## config.mk

```make
export PLATFORM = ihp-sg13g2
export DESIGN_NAME = instr_fetch_unit
export DESIGN_NICKNAME = d
export VERILOG_FILES = /design/src/rtl/cpu_pkg.sv /design/src/rtl/instr_ram_sp.sv /design/src/rtl/instr_fetch_unit.sv
export SDC_FILE = /design/constraint.sdc
export NUM_CORES = 2
export LEC_CHECK = 0
export BUFFER_PORTS_ARGS = -buffer_cell sg13g2_buf_2
export CAP_MARGIN = 20
export CORE_MARGIN = 24
export CORE_UTILIZATION = 60
export DETAILED_ROUTE_END_ITERATION = 12
export GPL_ROUTABILITY_DRIVEN = 0
export PLACE_DENSITY = 0.8
export SKIP_CTS_REPAIR_TIMING = 1
export SYNTH_ARGS = -nofsm -noshare
export SYNTH_HDL_FRONTEND = slang
export SYNTH_SLANG_ARGS = --single-unit
```

## constraint.sdc

```tcl
create_clock -name Clock -period 2.3 [get_ports Clock]
set_input_delay 0.345 -clock Clock [delete_from_list [all_inputs] [get_ports Clock]]
set_output_delay 0.345 -clock Clock [all_outputs]
set_load 0.01 [all_outputs]
```

## src/rtl/cpu_pkg.sv

```systemverilog
// Shared processor definitions: opcodes, fetch FSM states and default widths.
package cpu_pkg;

  localparam int CPU_ADDR_W = 7;
  localparam int CPU_DATA_W = 16;

  localparam logic [3:0] OP_NOOP  = 4'd0;
  localparam logic [3:0] OP_STORE = 4'd1;
  localparam logic [3:0] OP_LOAD  = 4'd2;
  localparam logic [3:0] OP_ADD   = 4'd3;
  localparam logic [3:0] OP_SUB   = 4'd4;
  localparam logic [3:0] OP_HALT  = 4'd5;

  typedef enum logic {F_LOAD, F_RUN} fetch_state_t;

endpackage

```

## src/rtl/instr_ram_sp.sv

```systemverilog
// Instruction memory: one write port, one synchronous read port, no reset.
module instr_ram_sp #(
  parameter int ADDR_W = 7,
  parameter int DATA_W = 16
) (
  input  logic              Clock,
  input  logic              we,
  input  logic [ADDR_W-1:0] waddr,
  input  logic [DATA_W-1:0] wdata,
  input  logic              re,
  input  logic [ADDR_W-1:0] raddr,
  output logic [DATA_W-1:0] rd_q
);

  localparam int DEPTH = 2**ADDR_W;

  logic [DATA_W-1:0] mem [DEPTH];

  always_ff @(posedge Clock) begin
    if (we) mem[waddr] <= wdata;
    if (re) rd_q <= mem[raddr];
  end

endmodule

```

## src/rtl/instr_fetch_unit.sv

```systemverilog
// Fetch unit: program-load / run FSM, PC, IR and status pulses around the instruction RAM.
module instr_fetch_unit
  import cpu_pkg::*;
#(
  parameter int          ADDR_W   = CPU_ADDR_W,
  parameter int          DATA_W   = CPU_DATA_W,
  parameter int unsigned START_PC = 0
) (
  input  logic              Clock,
  input  logic              Reset,
  input  logic              PC_clr,
  input  logic              PC_up,
  input  logic              IR_id,
  input  logic              Ld_en,
  input  logic [ADDR_W-1:0] Ld_addr,
  input  logic [DATA_W-1:0] Ld_data,
  input  logic              Ld_done,
  output logic [DATA_W-1:0] IR,
  output logic [ADDR_W-1:0] PC,
  output logic              IR_valid,
  output logic              Running,
  output logic              Wrap,
  output logic              Ld_err
);

  localparam logic [ADDR_W-1:0] PC_RST = ADDR_W'(START_PC);

  fetch_state_t      state_q, state_d;
  logic              run;
  logic [DATA_W-1:0] rd_q;

  assign run     = (state_q == F_RUN);
  assign Running = run;

  always_ff @(posedge Clock or posedge Reset) begin
    if (Reset) state_q <= F_LOAD;
    else       state_q <= state_d;
  end

  // LOAD -> RUN is one-way; only Reset brings the unit back to LOAD.
  always_comb begin
    state_d = state_q;
    if (state_q == F_LOAD && Ld_done) state_d = F_RUN;
  end

  instr_ram_sp #(.ADDR_W(ADDR_W), .DATA_W(DATA_W)) u_ram (
    .Clock (Clock),
    .we    (!run && Ld_en),
    .waddr (Ld_addr),
    .wdata (Ld_data),
    .re    (run),
    .raddr (PC),
    .rd_q  (rd_q)
  );

  always_ff @(posedge Clock or posedge Reset) begin
    if (Reset) begin
      PC       <= PC_RST;
      IR       <= '0;
      IR_valid <= 1'b0;
      Wrap     <= 1'b0;
      Ld_err   <= 1'b0;
    end else begin
      Wrap   <= 1'b0;
      Ld_err <= 1'b0;
      if (run) begin
        Ld_err <= Ld_en;
        if (PC_clr) PC <= PC_RST;
        else if (PC_up) begin
          PC   <= PC + 1'b1;
          Wrap <= &PC;
        end
        // A capture in the same cycle as PC_clr leaves IR_valid set.
        if (IR_id) begin
          IR       <= rd_q;
          IR_valid <= 1'b1;
        end else if (PC_clr) begin
          IR_valid <= 1'b0;
        end
      end
    end
  end

endmodule

```

* Yosys cells after proc, flatten, opt, wreduce, memory -nomap -nowiden
Memory sizes are Yosys's and may differ from the RTL's. A register that Yosys moved wholly into a read port is not among the register bits. Index checks and enable logic that the tools add are counted.
Operators by class: add/subtract/negate cells 1, multiplexer cells 10, bitwise operators 1, reductions and logical operators 9
Operator list (number):
- 7-bit two-way mux | 2
- 1-bit two-way mux | 8
- 7-bit by 1-bit adder with 7-bit output, second input constant | 1
- 7-bit AND reduction | 1
- 2-bit AND reduction | 3
- 2-bit nonzero test | 2
- 1-bit logical AND | 2
- 1-bit zero test | 1
- 1-bit inverter | 1
Storage, ports and cells: flip-flop bits (word level) 27, memory bits (writable) 2048, logic and storage cells 28, memories kept 1
Memory list:
- u_ram.mem | words 128, bits a word 16, rd ports 1, clocked after Yosys merged registers in 1, write ports 1, RTL line instr_ram_sp.sv:17 | logic [DATA_W-1:0] mem [DEPTH];

* Logic depth before layout (Yosys ltp)
word-level depth 4, gate-level depth with buffers 12, gate-level depth less buffers 7

* Modules after synthesis
From an unflattened synthesis, not the netlist that was laid out.
Second synthesis, totals: cell total of the unflattened synthesis 6486, area, all modules 182740.8 µm²
Modules (own cells, without submodules):
- instr_ram_sp | times used 1, cells an instance 6394, area an instance 180659.7 µm², seq. area each 101112.9 µm²
- instr_fetch_unit | times used 1, cells an instance 92, area an instance 2081.1 µm², seq. area each 1322.7 µm²

* Least setup slack after synthesis
Ideal clock, no wire load.
path kind register to register, start point reg PC[0], end point reg u_ram.rd_q[11], read port of u_ram.mem, setup time 0.123 ns, data arrival time 1.370 ns, slack 0.807 ns, stages on the path, launching flop included 10, path buffers 4, path through dfrbpq_1 -> buf_8 -> buf_16 -> buf_8 -> buf_4 -> mux4_1 -> mux4_1 -> mux2_1 -> a221oi_1 -> nand2b_1
RTL lines:
- start: declaration | RTL line instr_fetch_unit.sv:19 | output logic [ADDR_W-1:0] PC,
- start signal: assignment | RTL line instr_fetch_unit.sv:70 | PC <= PC + 1'b1;
- end: declaration | RTL line instr_ram_sp.sv:12 | output logic [DATA_W-1:0] rd_q

==> results.txt <==
The first routing iteration left 3938 violations. The worst setup path is of the reg -> reg kind. The cell taking the most area after synthesis is dfrbpq_1.

Traced cell by cell, the critical path runs through buf_1 > buf_8 > buf_4 > buf_1 > o21ai_1 > a221oi_1 > a22oi_1 > nor3_1 > nor4_1 > nor4_1. The average via count per standard cell is about 6.5. The worst setup path is captured at a flip-flop.

After synthesis, the cell types taking the most area are dfrbpq_1 57%, mux2_1 21%, mux4_1 9.9%, buf_8 2.7%, buf_4 1.8%. The share of the clock period used by the worst path after layout came out at 98.9%. The final core area utilization came out at 71.5%. The number of pins exceeding their max-slew limit in the final report is 0. The combined flip-flop and latch cell area came out at 102000 µm².

VDD sags by at most 12.8 mV. Dividing total power by cell area gives a power density of about 400 nW/µm². The netlist uses 33 different library cells.

The peak clock frequency supported by timing is 439 MHz. The startpoint identified for the worst register-to-register timing path is PC[0]. Across all layers, the routed design uses 62.1k vias. The number of buffers created by CTS came out at 343. The top cell type by area accounts for 56.6% of the synthesized area. Once routing completed, OpenROAD measured the worst setup slack at 24.2 ps. The full die area is 357000 µm². The number of antenna violations at the first check in global routing was 9. In this run the tool buffered the top-level ports with 56 buffer cells. The path category of the worst min-delay check is in -> reg. On the critical path, the stage with the largest delay is an instance of nor3_1. The number of fillers in the final layout is approximately 11k. The die is roughly 600 µm tall. Compared with the post-synthesis result, the final layout area differs by 18.1%.

The remaining max-slew budget at the tightest pin is 75.9%. The Metal3 wire length is 180000 µm. TritonCTS built the clock tree.

The number of global-route vias before repair was about 65k. CTS placed an instance of buf_16 at the clock tree root. The overall power after layout is 87.6 mW. The minimum setup slack among reg-to-reg paths came out at 20 ps. The run finished, with violations left. In the routed design, unresolved DRC markers number 0. At the placement stage, the worst setup path has a slack of -193 ps. The combined area of the multi-input logic cells is 67300 µm². The I/O pin count is 57. The measured slew at the worst slew-check pin is 604 ps.

The H-tree level count came out at 6. For the final routed database, the setup TNS stands at 0 ps. The first-pass iteration count of the detailed router came out at 5. The worst hold slack is 174 ps.

The Metal2 routed wirelength after detailed routing came out at 193000 µm. The core region area is 299000 µm². The depth of the worst register-to-register path is 10. For this run the aggregate overflow at the end of global routing stands at 0. The wire length per cell after detailed routing is a little over 40 µm.

The largest net degree at the start of global routing is 17. The worst-case clock buffer depth is 4. The starting utilization of the core area is 60.6%. The cell count after synthesis came out at ~6.7k. The horizontal die dimension is 597 µm. The global router's overall resource usage came out at 13.8%.

The kind of launch point of the worst setup path is a flip-flop. The total of endpoints with negative setup slack in the final report is 0. The tap cell instance count came out at 0.

The final wirelength is 393000 µm. The data required time at the worst endpoint is 2590 ps. The critical path ends at u_ram.rd_q[0].

The final critical path time including I/O delays and setup is around 2300 ps. Across the run, the number of max-cap violations was 0. The average cell area after synthesis is ~27 µm².

After the last flow step, the layout net total stands at 9589. Sequential cells were found to cover 56.6% of the synthesized design area. The largest driver fanout on the critical path is 8.

The HPWL after detailed placement is 295000 µm. The static leakage is 7010 nW. The critical path's largest stage delay is 340 ps.

The number of sinks handled by clock tree synthesis came out at between 2k and 2.5k. The final worst clock skew is between 15 and 20 ps. The clock-pin transition on the worst setup and hold timing paths came out at around 20 ps. Cells with a size suffix above 1 make up roughly 10% of the layout. The remaining antenna violation count after routing is 0. The endpoint identified for the worst register-to-register timing path is u_ram.rd_q[0].

The wire length of the first global-routing pass is 562000 µm. The kind of cell with the highest combined delay on the critical path is simple AND/OR/NAND/NOR gates. The final reports fail on max-fanout violations.

The cell count along the critical path came out at 10. The critical path starts at PC[0]. After detailed routing, the Metal4 layer carries between 15000 and 20000 µm of wire. The max-fanout violation count is 1. The startpoint identified for the worst hold timing path is PC_up. The number of hold violations in the final report is 0.

The total of warnings raised by yosys is 1. The netlist area before placement is 181000 µm². The number of buffers and inverters on the critical path is 4. The clock latency on the worst-skew pair came out at 460 ps. The number of diodes is 0. The total number of placement rows is about 140. The data arrival time of the worst path is 2570 ps. The number of synthesized register bits came out at 2091.
## power by group
group	switching, mW	internal [mW]
sequential	0.0662	49.5
clock	11.4	22.8
combinational	1.95	1.83
## worst reg2reg max path: cells and delay by family (launching register included)
kind | cells | stage delay, ps
and+or+nand+nor | 3 | 690
buffers and inverters | 4 | 620
AOI/OAI and AO/OA | 3 | 530
DFF | 1 | 290
## layout make-up
type	count	share of cell area, %
tie	2064	7.01
inverter	15	0.0407
timing repair buffer	1278	5.88
clock buffer	361	7.66
multi-input combinational	3766	31.5
clock inverter	2	0.00764
sequential	2091	47.9
## cells in the mapped netlist
library cell  count
mux2_1         2120
dfrbpq_1       2091
mux4_1          469
buf_1           272
o21ai_1         243
buf_4           222
nand2b_1        216
buf_8           206
nand2_1         159
nor2_1          147
nand3_1          83
a221oi_1         82
buf_2            77
a21oi_1          43
a22oi_1          41
a21o_1           28
nor2b_1          24
nand4_1          22
and2_1           21
or2_1            20
inv_1            15
nor3_1           13
buf_16           12
nand2_2          10
nor4_1            8
and3_1            6
or3_1             4
or4_1             3
a21oi_2           1
and4_1            1
nor2_2            1
nor2b_2           1
tiehi             1
## stage by stage
step,instance area (µm²),std cells
finish,214000,9577
floorplan,196000,8725
detailed placement,197000,9208
CTS,213000,9571
global route,214000,9577
global placement,197000,9207
## how the worst min path moves through the flow
stage	cells after the start	to	slack, ps
after global placement	2	IR[6]	280
after floorplan	2	u_ram.rd_q[6]	270
final	3	PC[0]	170
after global routing	3	PC[0]	50
after CTS	2	Ld_err	-110
after detailed placement	2	IR[6]	280
## state kept, by name, summed over array words and instances (netlist names)
register    flops
PC              7
u_ram.mem    2048
Running         1
IR_valid        1
Ld_err          1
IR             16
Wrap            1
u_ram.rd_q     16
## cells by family after synthesis
group	Yosys count	share of synthesized area [%]
other cells	1	0.00401
buf+inv	804	6.29
simple gates	739	3.47
flops	2091	56.6
compound gates	438	2.54
mux	2589	31.1
## metal layers
| metal | vias up | track usage, % | part of all wire [%] |
|---|---|---|---|
| Metal5 | - | 0.208 | 0.56 |
| Metal4 | 97 | 0.949 | 4.5 |
| Metal3 | 1940 | 23.3 | 46 |
| Metal2 | 29828 | 31.7 | 49 |
| Metal1 | 30200 | - | - |
## placed cells by master, fill, tap and decap left out, types with 11 or more instances in the layout
cell type / count
a21o_1: 28
a21oi_1: 40
a221oi_1: 82
a22oi_1: 41
and2_1: 21
buf_1: 705
buf_16: 364
buf_2: 345
buf_4: 122
buf_8: 100
dfrbpq_1: 2089
inv_1: 15
mux2_1: 2118
mux4_1: 469
nand2_1: 158
nand2_2: 11
nand2b_1: 216
nand3_1: 83
nand4_1: 22
nor2_1: 144
nor2b_1: 23
nor3_1: 11
o21ai_1: 243
or2_1: 20
tiehi: 2064
Note: power is estimated with default switching activity, not from simulation.
